$ cat config.mk
export PLATFORM = ihp-sg13g2
export DESIGN_NAME = channel_monitor
export DESIGN_NICKNAME = d
export VERILOG_FILES = /design/src/rtl/channel_monitor.sv
export SDC_FILE = /design/constraint.sdc
export NUM_CORES = 1
export LEC_CHECK = 0
export BUFFER_PORTS_ARGS = -buffer_cell sg13g2_buf_2
export CAP_MARGIN = 30
export CORE_MARGIN = 17
export CORE_UTILIZATION = 36
export DETAILED_ROUTE_END_ITERATION = 10
export PLACE_DENSITY_LB_ADDON = 0.05
export SLEW_MARGIN = 20
export SYNTH_ARGS = -nofsm -noshare
export SYNTH_HDL_FRONTEND = slang
export SYNTH_SLANG_ARGS = --single-unit
export TNS_END_PERCENT = 100
$ cat constraint.sdc
create_clock -name clk -period 1.55 [get_ports clk]
set_clock_uncertainty 0.05 [all_clocks]
set_input_delay 0.31 -clock clk [delete_from_list [all_inputs] [get_ports clk]]
set_output_delay 0.31 -clock clk [all_outputs]
set_load 0.02 [all_outputs]
$ cat src/rtl/channel_monitor.sv
// channel_monitor: link-quality checker at the end of the transmit->receive
// channel. Tracks the recovered counter stream, accepts +1 steps, holds and
// the DATA_W wrap, and keeps saturating error statistics plus a
// SEARCH/LOCKED/ALARM status.
module channel_monitor #(
  parameter int DATA_W       = 9,
  parameter int CNT_W        = 8,
  parameter int ALARM_THRESH = 4,
  parameter int RELOCK_GOOD  = 2
) (
  input  logic              clk,
  input  logic              clear,
  input  logic [DATA_W-1:0] data_in,
  input  logic              data_valid,
  output logic              locked,
  output logic              alarm,
  output logic [DATA_W-1:0] last_good,
  output logic [CNT_W-1:0]  good_cnt,
  output logic [CNT_W-1:0]  parity_err_cnt,
  output logic [CNT_W-1:0]  seq_err_cnt
);

  localparam int BR_W = $clog2(ALARM_THRESH + 1);
  localparam int GR_W = $clog2(RELOCK_GOOD + 1);
  localparam logic [BR_W-1:0] BAD_LIM  = BR_W'(ALARM_THRESH);
  localparam logic [GR_W-1:0] GOOD_LIM = GR_W'(RELOCK_GOOD);

  typedef enum logic [1:0] {
    SEARCH = 2'd0,
    LOCKED = 2'd1,
    ALARM  = 2'd2
  } state_e;

  state_e            state_q, state_d;
  logic [DATA_W-1:0] last_good_q, last_good_d;
  logic [CNT_W-1:0]  good_cnt_q, good_cnt_d;
  logic [CNT_W-1:0]  par_cnt_q, par_cnt_d;
  logic [CNT_W-1:0]  seq_cnt_q, seq_cnt_d;
  logic [BR_W-1:0]   bad_run_q, bad_run_d;
  logic [GR_W-1:0]   good_run_q, good_run_d;
  logic [DATA_W-1:0] expect_next;
  logic [BR_W-1:0]   bad_run_inc;
  logic [GR_W-1:0]   good_run_inc;

  // Counters stick at all-ones instead of wrapping.
  function automatic logic [CNT_W-1:0] sat_inc(input logic [CNT_W-1:0] v);
    return (v == {CNT_W{1'b1}}) ? v : v + 1'b1;
  endfunction

  assign expect_next  = last_good_q + 1'b1;
  assign bad_run_inc  = bad_run_q + 1'b1;
  assign good_run_inc = good_run_q + 1'b1;

  // Next-state and statistics update for the current input word.
  always_comb begin
    state_d     = state_q;
    last_good_d = last_good_q;
    good_cnt_d  = good_cnt_q;
    par_cnt_d   = par_cnt_q;
    seq_cnt_d   = seq_cnt_q;
    bad_run_d   = bad_run_q;
    good_run_d  = good_run_q;

    // Parity errors are counted in every state, including the alarm edge.
    if (!data_valid) par_cnt_d = sat_inc(par_cnt_q);

    case (state_q)
      SEARCH: begin
        if (data_valid) begin
          last_good_d = data_in;
          state_d     = LOCKED;
        end
      end
      LOCKED: begin
        if (!data_valid) begin
          if (bad_run_inc == BAD_LIM) begin
            state_d    = ALARM;
            bad_run_d  = '0;
            good_run_d = '0;
          end else begin
            bad_run_d = bad_run_inc;
          end
        end else begin
          bad_run_d = '0;
          if (data_in == last_good_q) begin
            // Transmitter stalled: nothing to count.
          end else if (data_in == expect_next) begin
            good_cnt_d  = sat_inc(good_cnt_q);
            last_good_d = data_in;
          end else begin
            // Out-of-sequence word: count it and resync to it.
            seq_cnt_d   = sat_inc(seq_cnt_q);
            last_good_d = data_in;
          end
        end
      end
      ALARM: begin
        if (data_valid) begin
          last_good_d = data_in;
          if (good_run_inc == GOOD_LIM) begin
            state_d    = LOCKED;
            good_run_d = '0;
            bad_run_d  = '0;
          end else begin
            good_run_d = good_run_inc;
          end
        end else begin
          good_run_d = '0;
        end
      end
      default: begin
        state_d = SEARCH;
      end
    endcase
  end

  // State and statistics registers, cleared asynchronously.
  always_ff @(posedge clk or posedge clear) begin
    if (clear) begin
      state_q     <= SEARCH;
      last_good_q <= '0;
      good_cnt_q  <= '0;
      par_cnt_q   <= '0;
      seq_cnt_q   <= '0;
      bad_run_q   <= '0;
      good_run_q  <= '0;
    end else begin
      state_q     <= state_d;
      last_good_q <= last_good_d;
      good_cnt_q  <= good_cnt_d;
      par_cnt_q   <= par_cnt_d;
      seq_cnt_q   <= seq_cnt_d;
      bad_run_q   <= bad_run_d;
      good_run_q  <= good_run_d;
    end
  end

  assign locked         = (state_q == LOCKED);
  assign alarm          = (state_q == ALARM);
  assign last_good      = last_good_q;
  assign good_cnt       = good_cnt_q;
  assign parity_err_cnt = par_cnt_q;
  assign seq_err_cnt    = seq_cnt_q;

endmodule

==> impl_metrics.env, run 1 <==
export IMPL_tritoncts="built"
export IMPL_clk_latency_ps=230
export IMPL_final_cell_mix="52 x buf_2, 37 x dfrbpq_1, 16 x buf_1"
export IMPL_drive_gt1_share_pct=25.27
export IMPL_min_from="bad_run_q[2]"
export IMPL_maxCapViolCount=0
export IMPL_ir_drop_mv=6.270
export IMPL_arrival_ps=1480
export IMPL_post_route_period_util_pct=92.15
export IMPL_wirelength_um=6512
export IMPL_start_kind="register"
export IMPL_slew_headroom_pct=90.20
export IMPL_grt_first_pass_wirelength_um=10520
export IMPL_n_antenna_cell=0
export IMPL_final_antenna_net_count=0
export IMPL_dpl_hpwl_um=5032
export IMPL_setup_tns_final_ps=0
export IMPL_core_area_um2=9907
export IMPL_drc=0
export IMPL_path_buf_inv=2
export IMPL_pwr_share_comb_pct=24.5
export IMPL_critPathTopFamily="simple AND/OR/NAND/NOR gates"
export IMPL_r2r_start="last_good[4]"
export IMPL_setup_violations=0
export IMPL_avgSynthCellArea_um2=18.40
export IMPL_final_common_cell="buf_2"
export IMPL_yosysSeqAreaShare_pct=52.99
export IMPL_via_count=1584
export IMPL_clkTransAtPathRegs_ps=40
export IMPL_crit_chain="xor2_1, xnor2_1, nand2_1, nor4_2, buf_1, nand2_1, buf_2, nand4_1, xnor2_1"
export IMPL_utilization_pct=44.84
export IMPL_crit_type="register to register"
export IMPL_vias_per_cell=5.718
export IMPL_clkPwrFrac_pct=14.2
export IMPL_cts_sinks=40
export IMPL_power_switching_mw=0.7938
export IMPL_overflow=0
export IMPL_fp_dieArea_um2=18320
export IMPL_regArea_um2=1965
export IMPL_place_congestion=0.4919
export IMPL_period_minus_slack_ps=1428
export IMPL_cp_startpoint="last_good[4]"
export IMPL_seq_power_share_pct=61.2
export IMPL_rows=26
export IMPL_internal_power_mw=2.314
export IMPL_synth_cell_types=27
export IMPL_syn_area_um2=3698
export IMPL_hold_buffers=0
export IMPL_max_freq_mhz=700.1
export IMPL_area_growth_syn_to_layout_pct=20.12
export IMPL_drv_fanout=0
export IMPL_grt_pass1_vias=1695
export IMPL_required_ps=1600
export IMPL_cts_max_path_buffers=2
export IMPL_cts_buffers=9
export IMPL_worst_slew_pin_slew_ps=245.6
export IMPL_hold_slack_ps=225.3
export IMPL_n_tap_cell=0
export IMPL_outcome="finished, final reports clean"
export IMPL_max_stage_delay_ps=240
export IMPL_syn_instance_count=201
export IMPL_drt_first_pass_iters=4
export IMPL_multi_input_area_um2=1669
export IMPL_die_y_um=135.4
export IMPL_die_w_um=135.4
export IMPL_grt_max_degree=9
export IMPL_netSwitchingFraction_pct=25.54
export IMPL_synthesis_nets=213
export IMPL_cts_htree_levels=3
export IMPL_endpoint_kind="register"
export IMPL_fill_cells=615
export IMPL_antenna_found_initial=0
export IMPL_initial_utilization_pct=37.33
export IMPL_yosysWarnings=1
export IMPL_ys_ff_latch=40
export IMPL_p_leak_nw=358.9
export IMPL_ios=47
export IMPL_hold_path_class="register to register"
export IMPL_cts_root_buffer="buf_4"
export IMPL_cp_max_fo=5
export IMPL_hold_viol=0
export IMPL_grt_util_all_layers_pct=5.234
export IMPL_io_buffers=46
export IMPL_first_iter_violations=99
export IMPL_maxSlewViolCount=0
export IMPL_powerDensity_nw_per_um2=699.7
export IMPL_crit_path_top_delay_cell="dfrbpq_1"
export IMPL_fin_nets=291
export IMPL_avgRoutedWirePerCell_um=23.51
Yosys cell counts:
master | n | share of area, %
a221oi_1 | 1 | 0.39
a21oi_1 | 6 | 1.5
buf_1 | 2 | 0.39
and3_1 | 1 | 0.34
and2_1 | 5 | 1.2
and4_1 | 2 | 0.79
nand3_1 | 12 | 2.9
nor2_1 | 9 | 1.8
nor4_2 | 1 | 0.59
o21ai_1 | 9 | 2.2
a21oi_2 | 1 | 0.39
or2_1 | 3 | 0.74
mux2_1 | 13 | 6.4
xnor2_1 | 13 | 5.1
buf_2 | 1 | 0.25
xor2_1 | 14 | 5.5
nor2b_1 | 10 | 2.5
inv_1 | 11 | 1.6
or4_1 | 1 | 0.39
dfrbpq_1 | 40 | 53
nand2_1 | 12 | 2.4
nor4_1 | 2 | 0.59
a21o_1 | 7 | 2.4
nand3b_1 | 2 | 0.69
nand4_1 | 8 | 2.4
nor3_1 | 13 | 3.2
nand2b_1 | 2 | 0.49
logic make-up after synthesis:
group / synth area share (%)
AOI/OAI and AO/OA: 6.869
xor gates and xnor gates: 10.60
buffers and inverters: 2.257
and+or+nand+nor: 20.90
DFF: 52.99
muxes: 6.379
per-stage QoR:
step | cell area, um2 | cells | power [mW] | setup slack (ps)
5_1_grt | 4442 | 277 | 3.284 | -11.08
4_1_cts | 4391 | 273 | 3.139 | 56.81
2_1_floorplan | 3698 | 201 | 2.375 | 12.26
3_5_place_dp | 4260 | 264 | 2.685 | -35.70
6_report | 4442 | 277 | 3.108 | 121.7
3_3_place_gp | 4260 | 264 | 2.686 | -36.14
worst register-to-register path, stage by stage, from the launching register on:
cell	delay, ps
dfrbpq_1	240
xor2_1	160
xnor2_1	110
nand2_1	80
nor4_2	170
buf_1	110
nand2_1	100
buf_2	120
nand4_1	60
xnor2_1	100
power by group through the flow:
stage	Clock, mW	Sequential, mW	Combinational [mW]
after global placement	0	1.92	0.769
after CTS	0.468	1.90	0.770
after floorplan	0	2.02	0.358
after global routing	0.509	1.94	0.839
final	0.443	1.90	0.763
after detailed placement	0	1.92	0.769
area by class of cell:
type | instances | share of cell area [%]
clock buffer | 9 | 2.941
inverter | 11 | 1.348
multi-input combinational | 147 | 37.58
sequential | 40 | 44.24
timing repair buffer | 70 | 13.89
timing repair:
item                       in CTS  in global routing
setup buffers                   0                  4
setup endpoints to repair       0                  8
gates resized for setup         0                  6
registers in the layout (all words and copies together), names as in the netlist:
signal and cells:
bad_run_q 3, good_cnt 8, good_run_q 2, last_good 9, parity_err_cnt 8, seq_err_cnt 8
state_q 2
worst paths after layout:
path / to / slack, ps / cells past startpoint
min: bad_run_q[2] / 230 / 1
max in group asynchronous: last_good[8] / 720 / 4
min in group asynchronous: parity_err_cnt[2] / 380 / 2
max reg2reg: seq_err_cnt[1] / 120 / 9
max: seq_err_cnt[1] / 120 / 9
min reg2reg: bad_run_q[2] / 230 / 1
routing by layer:
| layer | wire length [um] | GRT usage [%] |
|---|---|---|
| Metal5 | 0 | 0 |
| Metal4 | 54 | 0 |
| Metal3 | 2962 | 8.656 |
| Metal2 | 3494 | 12.74 |
Note: power is estimated with default switching activity, not from simulation.
==> run 2, diff against run 1 <==
- PLACE_DENSITY_LB_ADDON: 0.05 -> unset
==> run 2 against run 1 <==
Routed wire length is 2.3% lower. Via count rose by 1.6%. Critical path type unchanged. Die area unchanged.
==> impl_metrics.env, run 2 (synthesis results as in run 1) <==
export IMPL_ios=47
export IMPL_die_w_um=135.4
export IMPL_grt_first_pass_wirelength_um=9986
export IMPL_period_minus_slack_ps=1491
export IMPL_maxSlewViolCount=0
export IMPL_stdcell_count=274
export IMPL_layout_setup_ws_ps=58.73
export IMPL_drt_first_pass_iters=4
export IMPL_hold_path_class="register to register"
export IMPL_arrival_ps=1540
export IMPL_grt_util_all_layers_pct=4.938
export IMPL_first_iter_violations=94
export IMPL_clkTransAtPathRegs_ps=40
export IMPL_dpl_hpwl_um=5060
export IMPL_drv_fanout=0
export IMPL_fin_nets=288
export IMPL_ir_drop_mv=9.072
export IMPL_tritoncts="built"
export IMPL_min_from="good_run_q[1]"
export IMPL_timing_reg2reg_setup_slack_ps=60
export IMPL_fp_dieArea_um2=18320
export IMPL_dp_cells=264
export IMPL_via_count=1609
export IMPL_drc=0
export IMPL_grt_pass1_vias=1665
export IMPL_final_antenna_net_count=0
export IMPL_area_growth_syn_to_layout_pct=19.87
export IMPL_drive_gt1_share_pct=24.45
export IMPL_rows=26
export IMPL_crit_type="register to register"
export IMPL_cp_max_fo=6
export IMPL_clk_latency_ps=220
export IMPL_final_cell_mix="50 x buf_2, 38 x dfrbpq_1, 14 x xor2_1, 14 x buf_1"
export IMPL_cts_buffers=9
export IMPL_rsz0062_at_grt="true"
export IMPL_reg2reg_depth=9
export IMPL_grt_max_degree=9
export IMPL_regToRegEndpoint="good_cnt[5]"
export IMPL_setup_violations=0
export IMPL_io_buffers=46
export IMPL_slew_headroom_pct=89.58
export IMPL_cts_sinks=40
export IMPL_p_leak_nw=358.1
export IMPL_cts_root_buffer="buf_4"
export IMPL_endpoint_kind="register"
export IMPL_n_antenna_cell=0
export IMPL_wl_metal2_um=3312
export IMPL_outcome="finished, final reports clean"
export IMPL_start_kind="register"
export IMPL_maxCapViolCount=0
export IMPL_final_common_cell="buf_2"
export IMPL_routed_wl_metal3_um=2944
export IMPL_r2r_start="last_good[3]"
export IMPL_cp_startpoint="last_good[3]"
export IMPL_min_path_cells=2
export IMPL_antenna_found_initial=0
export IMPL_place_congestion=0.5075
export IMPL_avgRoutedWirePerCell_um=23.23
export IMPL_min_to="good_run_q[1]"
export IMPL_die_y_um=135.4
export IMPL_required_ps=1590
export IMPL_post_route_period_util_pct=96.21
export IMPL_cts_max_path_buffers=2
export IMPL_setup_tns_final_ps=0
export IMPL_wl_metal4_um=107
export IMPL_wirelength_um=6364
export IMPL_hold_viol=0
export IMPL_overflow=0
export IMPL_hold_buffers=0
export IMPL_largest_register_ffs=9
export IMPL_dpl_worst_slack_ps=-59.06
export IMPL_initial_utilization_pct=37.33
export IMPL_routed_top_layer="Metal4"
export IMPL_n_tap_cell=0
export IMPL_cts_htree_levels=3
export IMPL_total_power_mw=3.091
export IMPL_worst_slew_pin_slew_ps=261.2
export IMPL_max_freq_mhz=670.6
export IMPL_vias_per_cell=5.872
export IMPL_powerDensity_nw_per_um2=697.4
export IMPL_core_area_um2=9907
## run 2: where the power goes
group          switching, mW  total, mW  internal [mW]
clock                  0.213      0.425          0.212
sequential             0.170       1.91           1.74
combinational          0.396      0.760          0.363
## run 2: per-stage QoR
stage | utilization, % | instance area, um2 | hold WS [ps]
detailed placement | 43.22 | 4282 | 210.3
global route | 44.74 | 4433 | 211.7
CTS | 44.54 | 4413 | 221.4
finish | 44.74 | 4433 | 216.4
global placement | 43.22 | 4282 | 211.5
floorplan | - | 3698 | 196.8
## run 2: worst max-delay path: stages, from the launching register on
cell and delay (ps):
dfrbpq_1 220, and4_1 210, buf_1 90, nand2_1 70, a21o_1 130, a21oi_2 90
nand4_1 120, buf_2 140, nor3_1 120, xnor2_1 110
## run 2: layout make-up
cell class	instances	area [um2]
timing repair buffer	67	616.9
fill	621	5474
clock buffer	9	130.6
inverter	11	59.88
sequential	40	1963
multi-input combinational	147	1662
## run 2: timing repair
| item | CTS | global route |
|---|---|---|
| setup endpoints to repair | 0 | 9 |
| gates resized for setup | 0 | 4 |
| setup buffers | 0 | 1 |
| endpoints found under the hold margin | 0 | 0 |
## run 2: worst max path at each step
stage / endpoint / slack (ps) / depth (start not counted)
finish: good_cnt[5] / 60 / 9
global route: seq_err_cnt[5] / -2 / 8
detailed placement: good_cnt[3] / -60 / 9
floorplan: good_cnt[3] / 10 / 7
CTS: good_cnt[3] / 20 / 8
global placement: good_cnt[4] / -20 / 9
## run 2: routing by layer
layer / track usage, % / vias up
Metal5: 0 / -
Metal4: 0 / 0
Metal3: 7.968 / 20
Metal2: 12.28 / 712
Metal1: - / 877
==> run 3, diff against run 2 <==
- ABC_AREA: unset -> 1
- CTS_BUF_LIST: unset -> sg13g2_buf_8
- HOLD_SLACK_MARGIN: unset -> 0.12
==> run 3 against run 2 <==
Global-route usage rose by 0.24 points. Setup slack improved by 120 ps. Register-to-register slack improved by 120 ps. Routed wire length rose by 8.0%. Synthesized cell count rose by 36%. Sequential share of layout area fell by 3.5 points. Flip-flop and latch count did not move.
==> impl_metrics.env, run 3 <==
export IMPL_synth_compound_area_share_pct=5.204
export IMPL_grt_pass1_vias=1947
export IMPL_final_antenna_net_count=0
export IMPL_routed_top_layer="Metal4"
export IMPL_hold_path_class="register to register"
export IMPL_vias_per_cell=5.369
export IMPL_netlist_area_leader_share_pct=48.87
export IMPL_n_antenna_cell=0
export IMPL_place_congestion=0.4834
export IMPL_wl_metal2_um=3921
export IMPL_yosysWarnings=1
export IMPL_core_area_um2=10730
export IMPL_routed_wl_metal3_um=2854
export IMPL_cts_max_path_buffers=2
export IMPL_wirelength_um=6875
export IMPL_syn_area_um2=4010
export IMPL_start_kind="register"
export IMPL_final_common_cell="nand2_1"
export IMPL_clkTransAtPathRegs_ps=30
export IMPL_dpl_worst_slack_ps=82.17
export IMPL_setup_violations=0
export IMPL_post_route_period_util_pct=88.54
export IMPL_min_path_cells=2
export IMPL_endpoint_kind="register"
export IMPL_die_y_um=139.5
export IMPL_drt_first_pass_iters=4
export IMPL_drv_fanout=0
export IMPL_largest_register_ffs=9
export IMPL_rows=27
export IMPL_cts_buffers=9
export IMPL_outcome="finished, final reports clean"
export IMPL_die_w_um=139.5
export IMPL_utilization_pct=44.77
export IMPL_p_leak_nw=388.1
export IMPL_synth_simple_area_share_pct=31.45
export IMPL_cts_htree_levels=3
export IMPL_ir_drop_mv=6.667
export IMPL_ys_ff_latch=40
export IMPL_area_growth_syn_to_layout_pct=19.77
export IMPL_io_buffers=46
export IMPL_cp_max_fo=5
export IMPL_fin_nets=361
export IMPL_fp_dieArea_um2=19470
export IMPL_grt_util_all_layers_pct=5.177
export IMPL_synth_comb_area_leader="simple AND/OR/NAND/NOR gates"
export IMPL_required_ps=1540
export IMPL_avgRoutedWirePerCell_um=19.81
export IMPL_crit_type="register to register"
export IMPL_tritoncts="built"
export IMPL_maxCapViolCount=0
export IMPL_yosysMostFrequentCell="nand2_1"
export IMPL_grt_max_degree=9
export IMPL_max_freq_mhz=728.7
export IMPL_clk_latency_ps=170
export IMPL_wl_metal4_um=99
export IMPL_regArea_um2=1961
export IMPL_yosysSeqAreaShare_pct=48.87
export IMPL_arrival_ps=1360
export IMPL_fill_cells=691
export IMPL_hold_buffers=0
export IMPL_grt_first_pass_wirelength_um=11310
export IMPL_drive_gt1_share_pct=23.92
export IMPL_powerDensity_nw_per_um2=761.0
export IMPL_cts_root_buffer="buf_8"
export IMPL_overflow=0
export IMPL_synth_main_ff_cell="dfrbpq_1"
export IMPL_cts_sinks=40
export IMPL_period_minus_slack_ps=1372
export IMPL_synth_mux_area_share_pct=0
export IMPL_rsz0062_at_grt="false"
export IMPL_synth_commonest_cells="70 x nand2_1, 40 x dfrbpq_1, 30 x inv_1"
export IMPL_worst_slew_pin_slew_ps=278.7
export IMPL_synth_cell_types=21
export IMPL_dpl_hpwl_um=5445
export IMPL_syn_instance_count=273
export IMPL_hold_viol=0
export IMPL_drc=0
export IMPL_layout_setup_ws_ps=177.6
export IMPL_avgSynthCellArea_um2=14.69
export IMPL_maxSlewViolCount=0
export IMPL_initial_utilization_pct=37.38
export IMPL_multi_input_area_um2=1851
export IMPL_synth_xor_xnor_area_share_pct=9.412
export IMPL_antenna_found_initial=0
export IMPL_ios=47
export IMPL_yosys_top_cells_area="dfrbpq_1 49%, nand2_1 13%, xnor2_1 6.2%"
export IMPL_final_cell_mix="69 x nand2_1, 50 x buf_2, 39 x dfrbpq_1"
export IMPL_synthesis_nets=285
export IMPL_setup_tns_final_ps=0
export IMPL_yosysTopAreaCell="dfrbpq_1"
export IMPL_reg2reg_depth=9
export IMPL_first_iter_violations=77
export IMPL_slew_headroom_pct=88.89
export IMPL_n_tap_cell=0
export IMPL_via_count=1863
[run 3: per-stage QoR]
stage | instance area (um2) | std cells | hold WS [ps] | total power, mW
finish | 4803 | 347 | 235.1 | 3.655
global route | 4803 | 347 | 251.0 | 3.878
CTS | 4759 | 342 | 236.4 | 3.689
detailed placement | 4547 | 333 | 220.4 | 2.983
global placement | 4547 | 333 | 219.0 | 2.962
floorplan | 4010 | 273 | 204.5 | 2.615
[run 3: cells by family (layout without fill, tap and decap cells)]
logic type	after synthesis	after routing
buf+inv	35	109
compound gates	23	23
flops	40	40
simple gates	149	149
xor+xnor	26	26
[run 3: area by class of cell]
| class | count | share of cell area [%] |
|---|---|---|
| Sequential cell | 40 | 40.84 |
| Multi-Input combinational cell | 198 | 38.53 |
| Timing Repair Buffer | 68 | 12.50 |
| Clock buffer | 9 | 4.420 |
| Inverter | 32 | 3.702 |
[run 3: power by group]
| part | switching (mW) | total, mW | internal, mW |
|---|---|---|---|
| Combinational | 0.596 | 1.02 | 0.425 |
| Sequential | 0.163 | 1.94 | 1.78 |
| Clock | 0.264 | 0.690 | 0.426 |
[run 3: path summary, 6_finish.rpt]
check	to	from	slack, ps
worst min register to register	bad_run_q[2]	bad_run_q[2]	240
min in group asynchronous	good_cnt[6]	clear	400
worst max register to register	parity_err_cnt[4]	parity_err_cnt[0]	180
max in group asynchronous	last_good[1]	clear	700
worst max-delay path	parity_err_cnt[4]	parity_err_cnt[0]	180
worst min-delay path	bad_run_q[2]	bad_run_q[2]	240
[run 3: critical path, cell delays in order, from the launching register on]
cell	delay [ps]
dfrbpq_1	220
inv_2	50
nor3_2	120
nand3_1	150
nor2_2	90
nand2_2	80
o21ai_1	250
inv_2	80
nand3_1	60
xnor2_1	90
[run 3: layer usage]
| layer | global-route usage (%) | vias to the layer above |
|---|---|---|
| Metal5 | 0 | - |
| Metal4 | 0 | 0 |
| Metal3 | 7.845 | 21 |
| Metal1 | - | 1045 |
| Metal2 | 13.56 | 797 |
[run 3: repair_timing]
item / CTS / global route
setup endpoints to repair: 0 / 7
gates resized for setup: 0 / 3
setup buffers: 0 / 5
